File: src/rtl/dut_arbiter.sv
// dut_arbiter
//   Two-requester, round-robin arbiter in front of a downstream memory that
//   exposes separate write and read methods. One command is in flight at a
//   time: IDLE (grant) -> ISSUE (fire method or time out) -> RESP (one-cycle
//   completion pulse to the granted requester) -> IDLE.
//
// Parameters
//   TIMEOUT        ISSUE cycles with downstream rdy low tolerated before an
//                  error response (1..255).
//
// Ports
//   CLK, RST_N                       clock, asynchronous active-low reset
//   reqN_valid/wr/addr/wdata         requester N command (N = 0, 1)
//   reqN_ready                       one-cycle accept pulse to requester N
//   rspN_valid/data/err              one-cycle completion to requester N
//   write_address/data/en, write_rdy downstream write method
//   read_address/en, read_data/rdy   downstream read method
module dut_arbiter #(
  parameter int unsigned TIMEOUT = 15
) (
  input  logic       CLK,
  input  logic       RST_N,

  input  logic       req0_valid,
  input  logic       req0_wr,
  input  logic [2:0] req0_addr,
  input  logic       req0_wdata,
  output logic       req0_ready,

  input  logic       req1_valid,
  input  logic       req1_wr,
  input  logic [2:0] req1_addr,
  input  logic       req1_wdata,
  output logic       req1_ready,

  output logic       rsp0_valid,
  output logic       rsp0_data,
  output logic       rsp0_err,
  output logic       rsp1_valid,
  output logic       rsp1_data,
  output logic       rsp1_err,

  output logic [2:0] write_address,
  output logic       write_data,
  output logic       write_en,
  input  logic       write_rdy,

  output logic [2:0] read_address,
  output logic       read_en,
  input  logic       read_data,
  input  logic       read_rdy
);

  localparam logic [7:0] TO = TIMEOUT[7:0];

  typedef enum logic [1:0] {
    IDLE  = 2'd0,
    ISSUE = 2'd1,
    RESP  = 2'd2
  } state_t;

  state_t     state;
  logic       rr_ptr;    // requester preferred on the next tie
  logic       gnt_q;     // requester owning the current transaction
  logic       wr_q;
  logic [2:0] addr_q;
  logic       wdata_q;
  logic [7:0] wait_cnt;
  logic       rdata_q;
  logic       err_q;

  logic       grant_valid;
  logic       grant_id;
  logic       in_issue;
  logic       fire;
  logic       timed_out;
  logic       in_resp;

  // Grant is decided combinationally in IDLE so the accept pulse lands in
  // the same cycle as the latch; gating with RST_N keeps ready low while
  // reset is asserted.
  always_comb begin
    grant_valid = 1'b0;
    grant_id    = 1'b0;
    if (RST_N && state == IDLE && (req0_valid || req1_valid)) begin
      grant_valid = 1'b1;
      if (req0_valid && req1_valid) grant_id = rr_ptr;
      else                          grant_id = req1_valid;
    end
  end

  assign req0_ready = grant_valid & ~grant_id;
  assign req1_ready = grant_valid &  grant_id;

  assign in_issue = (state == ISSUE);
  assign in_resp  = (state == RESP);

  // Methods fire straight from rdy while issuing.
  assign write_en  = in_issue &  wr_q & write_rdy;
  assign read_en   = in_issue & ~wr_q & read_rdy;
  assign fire      = write_en | read_en;
  // The cycle whose increment brings the counter to TIMEOUT is the last one
  // allowed; it ends the ISSUE phase with an error.
  assign timed_out = in_issue & ~fire & ((wait_cnt + 8'd1) == TO);

  assign write_address = (in_issue &  wr_q) ? addr_q : '0;
  assign write_data    =  in_issue &  wr_q  & wdata_q;
  assign read_address  = (in_issue & ~wr_q) ? addr_q : '0;

  assign rsp0_valid = in_resp & ~gnt_q;
  assign rsp1_valid = in_resp &  gnt_q;
  assign rsp0_data  = rsp0_valid & rdata_q;
  assign rsp1_data  = rsp1_valid & rdata_q;
  assign rsp0_err   = rsp0_valid & err_q;
  assign rsp1_err   = rsp1_valid & err_q;

  always_ff @(posedge CLK or negedge RST_N) begin
    if (!RST_N) begin
      state    <= IDLE;
      rr_ptr   <= 1'b0;
      gnt_q    <= 1'b0;
      wr_q     <= 1'b0;
      addr_q   <= '0;
      wdata_q  <= 1'b0;
      wait_cnt <= '0;
      rdata_q  <= 1'b0;
      err_q    <= 1'b0;
    end else begin
      case (state)
        IDLE: begin
          if (grant_valid) begin
            gnt_q    <= grant_id;
            rr_ptr   <= ~grant_id;
            wr_q     <= grant_id ? req1_wr    : req0_wr;
            addr_q   <= grant_id ? req1_addr  : req0_addr;
            wdata_q  <= grant_id ? req1_wdata : req0_wdata;
            wait_cnt <= '0;
            state    <= ISSUE;
          end
        end
        ISSUE: begin
          if (fire) begin
            rdata_q <= read_en & read_data;
            err_q   <= 1'b0;
            state   <= RESP;
          end else begin
            wait_cnt <= wait_cnt + 8'd1;
            if (timed_out) begin
              rdata_q <= 1'b0;
              err_q   <= 1'b1;
              state   <= RESP;
            end
          end
        end
        RESP: begin
          state <= IDLE;
        end
        default: begin
          state <= IDLE;
        end
      endcase
    end
  end

endmodule

File: config.mk
export PLATFORM = ihp-sg13g2
export DESIGN_NAME = dut_arbiter
export DESIGN_NICKNAME = d
export VERILOG_FILES = /design/src/rtl/dut_arbiter.sv
export SDC_FILE = /design/constraint.sdc
export NUM_CORES = 1
export LEC_CHECK = 0
export CAP_MARGIN = 5
export CORE_MARGIN = 22
export CORE_UTILIZATION = 35
export CTS_BUF_LIST = sg13g2_buf_4 sg13g2_buf_8
export DETAILED_ROUTE_END_ITERATION = 7
export DONT_BUFFER_PORTS = 1
export GPL_TIMING_DRIVEN = 0
export PLACE_DENSITY = 0.57
export SLEW_MARGIN = 20
export SYNTH_ARGS = -nofsm -noshare
export SYNTH_HDL_FRONTEND = slang
export SYNTH_SLANG_ARGS = --single-unit
File: constraint.sdc
create_clock -name CLK -period 1.38 [get_ports CLK]
set_input_delay 0.276 -clock CLK [delete_from_list [all_inputs] [get_ports CLK]]
set_output_delay 0.276 -clock CLK [all_outputs]
set_load 0.01 [all_outputs]
; ---- After elaboration in Yosys (flattened, before gate mapping)
; Cells that the tools add are included.
; W data, S select, Z words.
[word_totals]
input_bits = 17
reg_bits = 19
wordCells = 67
output_inout_bits = 17
[classes]
n_addsub = 1
reduce_logical = 11
bitwise_logic = 21
n_eq_ne = 6
n_mux = 19
[ops]
columns = cell, count
row1 = $and A1 B1 Y1, 16
row2 = $mux W8, 2
row3 = $pmux W8 S2, 1
row4 = $mux W1, 9
row5 = $mux W3, 3
row6 = $add A8 B1 Y8 const B, 1
row7 = $eq A8 B4 Y1 const B, 1
row8 = $mux W2, 3
row9 = $reduce_and A2 Y1, 3
row10 = $ne A2 B2 Y1 const B, 2
row11 = $not A1 Y1, 4
row12 = $pmux W2 S2, 1
row13 = $reduce_bool A2 Y1, 2
row14 = $logic_and A1 B1 Y1, 3
row15 = $ne A3 B1 Y1 const B, 1
row16 = $reduce_and A3 Y1, 1
row17 = $eq A2 B1 Y1 const B, 1
row18 = $eq A2 B2 Y1 const B, 1
row19 = $logic_not A2 Y1, 1
row20 = $logic_or A1 B1 Y1, 1
row21 = $or A1 B1 Y1, 1

; ---- Logic depth before layout (Yosys ltp)
; Gate-level depths: netlist of the first run.
[logic_depth]
ltp_word = 10
depth_mapped = 5

; ---- Worst setup path before layout of the first run
; No wires, ideal clock.
[synth_path]
path_kind = reg-to-output
from = reg state[0]
to = out req0_ready
path_slack_ns = 0.414
stages_incl_launch_ff = 5
arrival_time_ns = 0.690
path_buffers = 1
path_cell_list = dfrbpq_1 > nor2_1 > nor2b_1 > buf_2 > and2_1
[synth_via]
elab_chain_cells = 6
[synth_rtl]
columns = element, line
row1 = start: declaration, 62  ; state_t state;
row2 = start signal: assignment, 119  ; state <= IDLE;
row3 = start signal: assignment, 138  ; state <= ISSUE;
row4 = start signal: assignment, 145  ; state <= RESP;
row5 = $logic_not A2 Y1 (*), 85  ; if (RST_N && state == IDLE && (req0_valid || req1_valid)) begin
row6 = $logic_and A1 B1 Y1 (*) (2 in a row), 85
row7 = $mux W1, 85
row8 = $not A1 Y1, 92  ; assign req0_ready = grant_valid & ~grant_id;
row9 = $and A1 B1 Y1 (*), 92
row10 = end: declaration, 28  ; output logic req0_ready,
; Every way passes the cells marked *; elsewhere a longest branch is shown, timed or not.

; ---- Final worst setup path of the first run
; Ends and elaborated chain as after synthesis.

==> results of run 1 <==
==> power groups by stage <==
stage / sequential, mW / clock, mW / combinational [mW]
floorplan: 1.05 / 0 / 0.380
global placement: 1.08 / 0 / 0.449
detailed placement: 1.09 / 0 / 0.473
CTS: 1.08 / 0.267 / 0.481
global route: 1.10 / 0.288 / 0.541
finish: 1.08 / 0.259 / 0.489
==> final timing paths <==
check / start / end / depth (start not counted)
hold reg to reg: rr_ptr$_DFFE_PN0P_ / rr_ptr$_DFFE_PN0P_ / 2
setup reg to reg: wr_q$_DFFE_PN0P_ / wait_cnt[7]$_DFFE_PN0P_ / 6
hold / removal: RST_N / wait_cnt[1]$_DFFE_PN0P_ / 0
min in group CLK: read_data / rdata_q$_DFFE_PN0P_ / 2
max in group asynchronous: RST_N / err_q$_DFFE_PN0P_ / 0
setup / recovery: state[0]$_DFFE_PN0P_ / req0_ready / 5
==> logic make-up after synthesis <==
kind of cell	count (synthesis)	synth area share [%]
buf+inv	14	4.85
flops	19	45.2
simple gates	61	27.3
compound gates	19	9.35
mux	15	13.2
==> routing by layer <==
| layer | GRT usage (%) | up-vias | share of wire [%] |
|---|---|---|---|
| Metal2 | 11.4 | 445 | 55 |
| Metal4 | 0 | 0 | 2.4 |
| Metal1 | - | 480 | - |
| Metal3 | 5.98 | 25 | 42 |
| Metal5 | 0 | - | 0 |
==> sequential cells by signal, indices dropped and copies added, names as in the netlist <==
name      flops
addr_q        3
err_q         1
gnt_q         1
rdata_q       1
rr_ptr        1
state         2
wait_cnt      8
wdata_q       1
wr_q          1
==> layout by cell type (no fill, tap or decap), types with 2 or more instances in the layout <==
cell and count:
nor2_1 6, nand3_1 6, inv_1 11, or2_1 2, and2_1 16, nand2b_1 3
buf_4 8, or4_1 2, a21oi_1 6, dfrbpq_1 19, buf_1 5, nor2b_1 4
nand2_1 7, nor3_1 4, a21o_1 2, a221oi_1 2, mux2_1 15, o21ai_1 8
nand4_1 5, nor2_2 3
==> area by class of cell <==
type	instances	area, um^2	area share [%]
Sequential cell	19	931	42.6
Clock inverter	1	5.44	0.249
Inverter	10	54.4	2.49
Buffer	4	45.4	2.07
Timing Repair Buffer	5	43.5	1.99
Multi-Input combinational cell	95	1030	47.3
Clock buffer	5	72.6	3.32
==> timing repair <==
action | CTS | global route
setup buffers | 0 | 1
resized for setup | 2 | 2
pin swaps | 0 | 1
setup endpoints to repair | 2 | 2
==> impl_results.md, run 1 <==
- Status: complete, no violations
- Height of the die: ~120 um
- Slew @ Worst Pin: roughly 290 ps
- Post-Synthesis Cell Area: roughly 2100 um^2
- Max incr delay on CP: around 230 ps
- Initial DRT Pass Iterations: 4
- Via count: 950
- Crit path capture type: primary output
- Power Total: around 1.8 mW
- CP Launch Type: flop
- Gr ovfl total: 0
- Crit Path Category: reg2out
- Placed cells: 132
- CTS sink cnt: 19
- Sw frac: roughly a quarter
- Fmax: 787 MHz
- WL/cell: between 20 and 30 um
- Cell family with most CP delay: simple AND/OR/NAND/NOR gates
- Most common cell in the netlist: dfrbpq_1
- Combinational group share of total power: between 20% and 30%
- Maximum buffer depth of the clock tree: 2
- Routed wire length: approximately 4000 um
- IO Pins: 34
- Die Area: roughly 15000 um^2
- Sequential power share: between 50% and 60%
- Yosys warns: 1
- Crit-path cells: nor2_2, nor2b_1, buf_2, buf_4, and2_1
- Crit path max fanout: 8
- Initial core utilization: between 30% and 40%
- Leakage: around 230 nW
- 1st-iter DRT viols: between 70 and 80
- Seq/Total Area, Yosys: a little under half
- Tmin final: 1270 ps
- Synthesized netlist cell count: approximately 130
- Power density over the cells: 836 nW/um^2
- Vias per inst: 6.83
- Final cell count without fillers: 139
- Share of the synthesized area in the top cell type: 45.2%
- Routed length on Metal4: 99 um
- Fin crit share: just over 90%
- Dpl cell area: roughly 2100 um^2
- Antenna violations before repair: 0
- Tot GR Track Use: 4.16%
- Sw power: 0.469 mW
- Arrival time worst endpoint: roughly 990 ps
- H-tree depth: 2
- P_int: roughly 1.4 mW
- Clk network pwr share: between 10 and 15%
- Vias in the first global route: 949
- CP bufs+invs: 2
- Synth top cells by count: 19 x dfrbpq_1, 16 x and2_1, 15 x mux2_1
- Die width: between 100 and 150 um
- CTS Hold Buffers Added: 0
- CTS tree: done
- DRT antenna net count: 0
- Final Hold Fails: 0
- Tap Cells: 0
- Fillers: between 300 and 400
- Largest net degree at the start of global routing: 22
- Dpl hpwl: roughly 3200 um
- Synth-to-layout area growth: 6.26%
- # nets final: around 160
- RD Place Congestion: 0.495
- Worst vdd ir: slightly above 8000 uV
- Max-fanout violation count: 0
- Clock Pin Slew Worst Setup and Hold Paths: roughly 40 ps
- DRC: 0
- Final setup fails: 0
- Syn nets: ~150
- Final core utilization: between 30% and 40%
- Core area: about 5800 um^2
- Fin area: roughly 2200 um^2
- IO buf count: 0
- Worst slew margin: ~88%
- Clock root buffer: buf_4
- First-pass GRT wire length: 6430 um
- Place WS: approximately 120 ps
- Slew Viols, Final: 0
- # diodes: 0
- Std cell rows: 20
- Mean Syn Cell Area: around 16 um^2
- WL Metal2: 2230 um
- Hold_ws: 181 ps
- Clock Skew: approximately 6.6 ps
- RSZ-0062 raised after global routing: no
- Fin worst setup slack: approximately 110 ps
- Clock Latency Late Sink: 190 ps
- Critical Path Slowest Stage Cell: dfrbpq_1
- Seq cells post-synth: 19
- Hold/Removal Path Class: in2async
- Ys flop type: dfrbpq_1
- Largest area contributor in the netlist: dfrbpq_1
- Metal3 WL: 1720 um
- Max_cap viols: 0
- Synth cell types: 25
- Final setup TNS: 0 ps
- R2R setup slack: approximately 150 ps
- TritonCTS Buffers: 5
- Top cells by area, synth: dfrbpq_1 45%, mux2_1 13%, and2_1 7.1%
- Req. time, crit path: around 1100 ps
- Share of cells above drive strength 1: about a tenth
No activity file was read; power rests on OpenSTA's default activity.
==> inputs of run 2 (changes only) <==
--- a/config.mk
+++ b/config.mk
@@ -5,6 +5,7 @@
 export SDC_FILE = /design/constraint.sdc
 export NUM_CORES = 1
 export LEC_CHECK = 0
+export ABC_AREA = 1
 export CAP_MARGIN = 5
 export CORE_MARGIN = 22
 export CORE_UTILIZATION = 35
==> run 2 against run 1 <==
Critical path depth unchanged; fmax up 1.7%; area after synthesis down 8.6%; combinational power up 2%; routed wire length fell by 9.0%; cell count stayed put; total power rose by 2.9%; utilization fell by 0.22 points; critical endpoint is now req1_ready; largest cell class is now registers.
==> impl_results.md, run 2 <==
- Max_cap viols: 0 (unchanged)
- Seq/Total Area, Yosys: 49.5% (+4.3 points)
- Most common cell in the netlist: nand2_1
- Worst slew margin: 85.8% (-2.5 points)
- Crit path capture type: primary output
- Synth top cells by count: 21 x nand2_1, 20 x inv_1, 19 x dfrbpq_1
- Clock Skew: 3.75 ps (-2.89 ps)
- Syn nets: 149 (+2.8%)
- Max reg flops: 8 (unchanged)
- RD Place Congestion: 0.578 (+17%)
- Final setup fails: 0 (unchanged)
- 1st-iter DRT viols: 30 (-62%)
- Largest net degree at the start of global routing: 21 (-4.5%)
- Top layer reached by signal wires: Metal4
- Worst R2R Start: state[1]$_DFFE_PN0P_
- Final Hold Fails: 0 (unchanged)
- Routed length on Metal4: 26 um (-74%)
- IO buf count: 0 (unchanged)
- Clock Pin Slew Worst Setup and Hold Paths: 40 ps (about the same)
- First-pass GRT wire length: 5880 um (-8.5%)
- Metal3 WL: 1780 um (+3.7%)
- Power density over the cells: 953 nW/um^2 (+14%)
- Antenna violations before repair: 0 (unchanged)
- Top cells by area, synth: dfrbpq_1 50%, nand2_1 8.1%, inv_1 5.8%
- Vias per inst: 6.02 (-12%)
- Tot GR Track Use: 3.95% (-0.22 points)
- TritonCTS Buffers: 5 (unchanged)
- Largest area contributor in the netlist: dfrbpq_1
- Max-fanout violation count: 0 (unchanged)
- Yosys warns: 1 (unchanged)
- Arrival time worst endpoint: 970 ps (-20 ps)
- Seq cells post-synth: 19 (unchanged)
- Mean Syn Cell Area: 14.2 um^2 (-11%)
- DRT antenna net count: 0 (unchanged)
- Tap Cells: 0 (unchanged)
- Cell family with most CP delay: buffers and inverters
- Synth-to-layout area growth: 5.02%
- Share of the synthesized area in the top cell type: 49.5% (+4.3 points)
- Clock Latency Late Sink: 190 ps (about the same)
- Final core utilization: 37.7% (-0.22 points)
- Std cell rows: 19 (-5.0%)
- RSZ-0062 raised after global routing: no
- DRC: 0 (unchanged)
- Commonest cells after routing, fill and taps aside: 21 x inv_1, 21 x nand2_1, 18 x dfrbpq_1, 11 x nor2_1
- # nets final: 157 (unchanged)
- Clock root buffer: buf_4
- Core area: 5240 um^2 (-9.2%)
- Die width: 117 um (-2.8%)
- Slew Viols, Final: 0 (unchanged)
- Req. time, crit path: 1100 ps (about the same)
- Status: complete, no violations
- Number of setup buffers added after CTS: 0 (unchanged)
- Dpl hpwl: 2940 um (-8.2%)
- CP bufs+invs: 3 (+1)
- Initial core utilization: 35.9% (+0.21 points)
- IO Pins: 34 (unchanged)
- Synthesized netlist cell count: 132 (+3.1%)
- CTS sink cnt: 19 (unchanged)
- Routed wire length: 3680 um (-9.0%)
- Initial DRT Pass Iterations: 4 (unchanged)
- Vias in the first global route: 903 (-4.8%)
- Max incr delay on CP: 220 ps (about the same)
- Post-Synthesis Cell Area: 1880 um^2 (-8.6%)
- CTS tree: done
- Hold/Removal Path Class: in2async
- Worst vdd ir: 8880 uV (+9.9%)
- Most flops, register: wait_cnt
- Height of the die: 117 um (-2.8%)
- Via count: 837 (-12%)
- Tmin final: 1250 ps (-21.3 ps)
- Crit path max fanout: 8 (unchanged)
- Share of cells above drive strength 1: 15.1% (+5.8 points)
- Fin crit share: 90.5% (-1.5 points)
- Synth cell types: 21 (-16%)
- R2R depth: 10 (+4)
- Hold_ws: 185 ps (+3.94 ps)
- Critical Path Slowest Stage Cell: dfrbpq_2
- WL/cell: 26.5 um (-9.0%)
- # diodes: 0 (unchanged)
- Final setup TNS: 0 ps (unchanged)
- WL Metal2: 1870 um (-16%)
- R2R setup slack: 170 ps (+20 ps)
- Largest regs: wait_cnt x8, addr_q x3, state x2
- Fmax: 801 MHz (+1.7%)
- CP Launch Type: flop
- Leakage: 209 nW (-10%)
- Reg2reg end: wait_cnt[2]$_DFFE_PN0P_
- Crit Path Category: reg2out
- Gr ovfl total: 0 (unchanged)
- Ys flop type: dfrbpq_1
- H-tree depth: 2 (unchanged)
- Maximum buffer depth of the clock tree: 2 (unchanged)
- Crit-path cells: inv_1, nand3_1, buf_1, buf_4, nor2b_2
- Die Area: 13800 um^2 (-5.5%)
- Slew @ Worst Pin: 356 ps (+63.6 ps)
==> run 2: final cells by class <==
type                       count  area [um^2]
timing repair buffer           1         14.5
fill                         346         3270
sequential                    19          933
multi-input combinational     89          807
clock buffer                   5         72.6
clock inverter                 1         5.44
buffer                         1         7.26
inverter                      23          134
==> run 2: repair_timing <==
item | CTS | global route
pin swaps | 0 | 0
hold buffers | 0 | 0
gates resized for setup | 1 | 2
setup endpoints to repair | 1 | 1
==> run 2: logic make-up (layout without fill, tap and decap cells) <==
kind of cell,after synthesis,after routing,share of synthesized area (%)
flops,19,19,49.5
xor+xnor,2,2,1.54
simple gates,69,69,32.4
compound gates,18,18,8.97
buf+inv,24,31,7.53
==> run 2: how the worst max path moves through the flow <==
| stage | from | end | slack, ps | depth (start not counted) |
|---|---|---|---|---|
| 6_report | state[0]$_DFFE_PN0P_ | req1_ready | 130 | 5 |
| 5_1_grt | state[0]$_DFFE_PN0P_ | req1_ready | 30 | 5 |
| 4_1_cts | state[0]$_DFFE_PN0P_ | req1_ready | 30 | 5 |
| 3_5_place_dp | RST_N | addr_q[2]$_DFFE_PN0P_ | 50 | 7 |
| 3_3_place_gp | RST_N | addr_q[2]$_DFFE_PN0P_ | 160 | 6 |
| 2_1_floorplan | RST_N | req1_ready | 360 | 4 |
==> run 2: metrics by stage <==
stage | cells | power, mW | setup WS (ps) | cell area (um^2)
after floorplan | 132 | 1.50 | 355 | 1880
after global placement | 132 | 1.61 | 156 | 1880
after detailed placement | 133 | 1.63 | 50.5 | 1890
after CTS | 139 | 1.90 | 29.2 | 1970
after global routing | 139 | 2.00 | 25.6 | 1970
final | 139 | 1.88 | 131 | 1970
==> run 2: worst register-to-register path, stage by stage (launching register included) <==
cell	delay (ps)
dfrbpq_1	230
inv_4	50
nand3_1	100
nor2b_2	80
nor2_2	100
inv_2	60
nor3_2	210
inv_2	100
nor2_2	70
nor2_1	50
nor2b_2	40
==> run 2: power by group <==
| group | internal [mW] | switching [mW] | total [mW] |
|---|---|---|---|
| Clock | 0.135 | 0.123 | 0.258 |
| Combinational | 0.181 | 0.317 | 0.498 |
| Sequential | 1.02 | 0.104 | 1.12 |
==> run 2: layer usage <==
layer	GRT usage [%]	up-vias
Metal3	6.80	7
Metal2	9.27	374
Metal5	0	-
Metal4	0	0
Metal1	-	456
==> inputs of run 3 (changes only) <==
==> constraint.sdc (replaced) <==
create_clock -name CLK -period 1.38 [get_ports CLK]
set_input_delay 0.276 -clock CLK [delete_from_list [all_inputs] [get_ports CLK]]
set_output_delay 0.276 -clock CLK [all_outputs]
set_load 0.02 [all_outputs]
==> run 3 against run 2 <==
Die area unchanged; cell count is the same; critical path depth did not move; combinational power grew 7.6%; first-iteration DRC count grew 3.3%; critical path type unchanged; total power grew 2.4%; sequential cell count unchanged; routed wire length is 0.68% higher; register-to-register slack got worse by 30 ps; via count is 0.60% lower; clock-buffer cell count unchanged.
==> impl_results.md, run 3 (same netlist as run 2, synthesis figures left out) <==
- Worst vdd ir: 9090 uV (+2.3%)
- WL Metal2: 1900 um (+1.3%)
- R2R depth: 10 (unchanged)
- Leakage: 207 nW (-0.65%)
- Tot GR Track Use: 3.95% (unchanged)
- Height of the die: 117 um (unchanged)
- Share of cells above drive strength 1: 17.3% (+2.2 points)
- Status: complete, no violations
- Maximum buffer depth of the clock tree: 2 (unchanged)
- Slew @ Worst Pin: 438 ps (+81.6 ps)
- Routed length on Metal4: 26 um (unchanged)
- Largest regs: wait_cnt x8, addr_q x3, state x2
- Crit path max fanout: 8 (unchanged)
- Final Hold Fails: 0 (unchanged)
- Max incr delay on CP: 230 ps (about the same)
- Vias per inst: 5.99 (-0.60%)
- Reg area: 933 um^2 (unchanged)
- TritonCTS Buffers: 5 (unchanged)
- CTS sink cnt: 19 (unchanged)
- Number of setup buffers added after CTS: 0 (unchanged)
- Max-fanout violation count: 0 (unchanged)
- # diodes: 0 (unchanged)
- DRT antenna net count: 0 (unchanged)
- Core area: 5240 um^2 (unchanged)
- Clock root buffer: buf_4
- Worst slew margin: 82.5% (-3.3 points)
- Final setup fails: 0 (unchanged)
- Synth-to-layout area growth: 5.89%
- Hold/Removal Path Class: in2async
- Clock Latency Late Sink: 190 ps (about the same)
- CP Launch Type: flop
- IO buf count: 0 (unchanged)
- Multi-input gate area: 822 um^2 (+1.8%)
- First-pass GRT wire length: 5880 um (unchanged)
- Final setup TNS: 0 ps (unchanged)
- Initial DRT Pass Iterations: 4 (unchanged)
- Fin crit share: 92.5% (+2.0 points)
- DRC: 0 (unchanged)
- Initial core utilization: 35.9% (unchanged)
- Hold_ws: 184 ps (-0.854 ps)
- Tmin final: 1280 ps (+27.3 ps)
- Fillers: 347 (+0.29%)
- Commonest cells after routing, fill and taps aside: 21 x inv_1, 21 x nand2_1, 18 x dfrbpq_1, 11 x nor2_1, 8 x a21oi_1
- Clock Skew: 3.73 ps (-0.0162 ps)
- Die width: 117 um (unchanged)
- CTS tree: done
- Crit Path Category: reg2out
- Arrival time worst endpoint: 1000 ps (+30 ps)
- Crit-path cells: inv_1, nand3_1, buf_2, buf_4, nor2b_2
- RSZ-0062 raised after global routing: no
- Fmax: 784 MHz (-2.1%)
- Routed wire length: 3700 um (+0.68%)
- Clock Pin Slew Worst Setup and Hold Paths: 40 ps (about the same)
- IO Pins: 34 (unchanged)
- Req. time, crit path: 1100 ps (about the same)
- Most flops, register: wait_cnt
- Metal3 WL: 1780 um (about the same)
- Std cell rows: 19 (unchanged)
- Antenna violations before repair: 0 (unchanged)
- H-tree depth: 2 (unchanged)
- Power density over the cells: 967 nW/um^2 (+1.5%)
- RD Place Congestion: 0.578 (unchanged)
- Tap Cells: 0 (unchanged)
- Max_cap viols: 0 (unchanged)
- Gr ovfl total: 0 (unchanged)
- Max reg flops: 8 (unchanged)
- WL/cell: 26.6 um (+0.68%)
- Die Area: 13800 um^2 (unchanged)
- 1st-iter DRT viols: 31 (+3.3%)
- Largest net degree at the start of global routing: 21 (unchanged)
- Critical Path Slowest Stage Cell: dfrbpq_2
- Crit path capture type: primary output
- Vias in the first global route: 904 (+0.11%)
- Slew Viols, Final: 0 (unchanged)
- Via count: 832 (-0.60%)
- # nets final: 157 (unchanged)
- Dpl hpwl: 2940 um (unchanged)
run 3: cell count changes in the layout (fill, tap and decap cells not counted):
cell and change:
nor3_2 +2, buf_1 -1, buf_2 +1, nor3_1 -2
run 3: report_power, final:
group          switching [mW]  total, mW  internal (mW)
Combinational           0.351      0.536          0.185
Clock                   0.123      0.259          0.135
Sequential              0.110       1.13           1.02
run 3: worst paths after layout:
path	from	to	slack, ps
setup reg to reg	state[1]$_DFFE_PN0P_	wait_cnt[2]$_DFFE_PN0P_	140
setup / recovery	state[0]$_DFFE_PN0P_	req1_ready	100
max in group asynchronous	RST_N	err_q$_DFFE_PN0P_	1170
hold / removal	RST_N	wait_cnt[3]$_DFFE_PN0P_	180
min in group CLK	req1_wdata	wdata_q$_DFFE_PN0P_	200
hold reg to reg	rr_ptr$_DFFE_PN0P_	rr_ptr$_DFFE_PN0P_	300
run 3: per-layer routing:
layer	global-route usage (%)	up-vias	share of wire, %
Metal3	6.77	7	48
Metal4	0	0	0.70
Metal1	-	456	-
Metal5	0	-	0
Metal2	9.31	369	51
run 3: timing repair:
| item | in CTS | in global routing |
|---|---|---|
| setup endpoints to repair | 1 | 3 |
| resized for setup | 2 | 4 |
| hold buffers | 0 | 0 |
run 3: per-stage QoR:
| stage | cell area [um^2] | cells | total power [mW] | worst slack [ps] | utilization (%) |
|---|---|---|---|---|---|
| 2_1_floorplan | 1880 | 132 | 1.53 | 322 | - |
| 3_3_place_gp | 1880 | 132 | 1.64 | 116 | 35.9 |
| 3_5_place_dp | 1890 | 133 | 1.66 | 12.4 | 36.0 |
| 4_1_cts | 1970 | 139 | 1.93 | 35.9 | 37.6 |
| 5_1_grt | 1990 | 139 | 2.04 | 0.659 | 38.0 |
| 6_report | 1990 | 139 | 1.92 | 104 | 38.0 |
run 3: layout make-up:
| type | count | share of cell area [%] |
|---|---|---|
| repair buffers | 1 | 0.729 |
| clock inverters | 1 | 0.273 |
| plain buffers | 1 | 0.456 |
| flip-flops and latches | 19 | 46.9 |
| multi-input cells | 89 | 41.3 |
| clock buffers | 5 | 3.65 |
| inverters | 23 | 6.75 |
run 3: worst max-delay path, delay by kind of cell, from the launching register on:
family	cells	cell delay (ps)
simple gates	2	300
buf+inv	3	280
flops	1	230
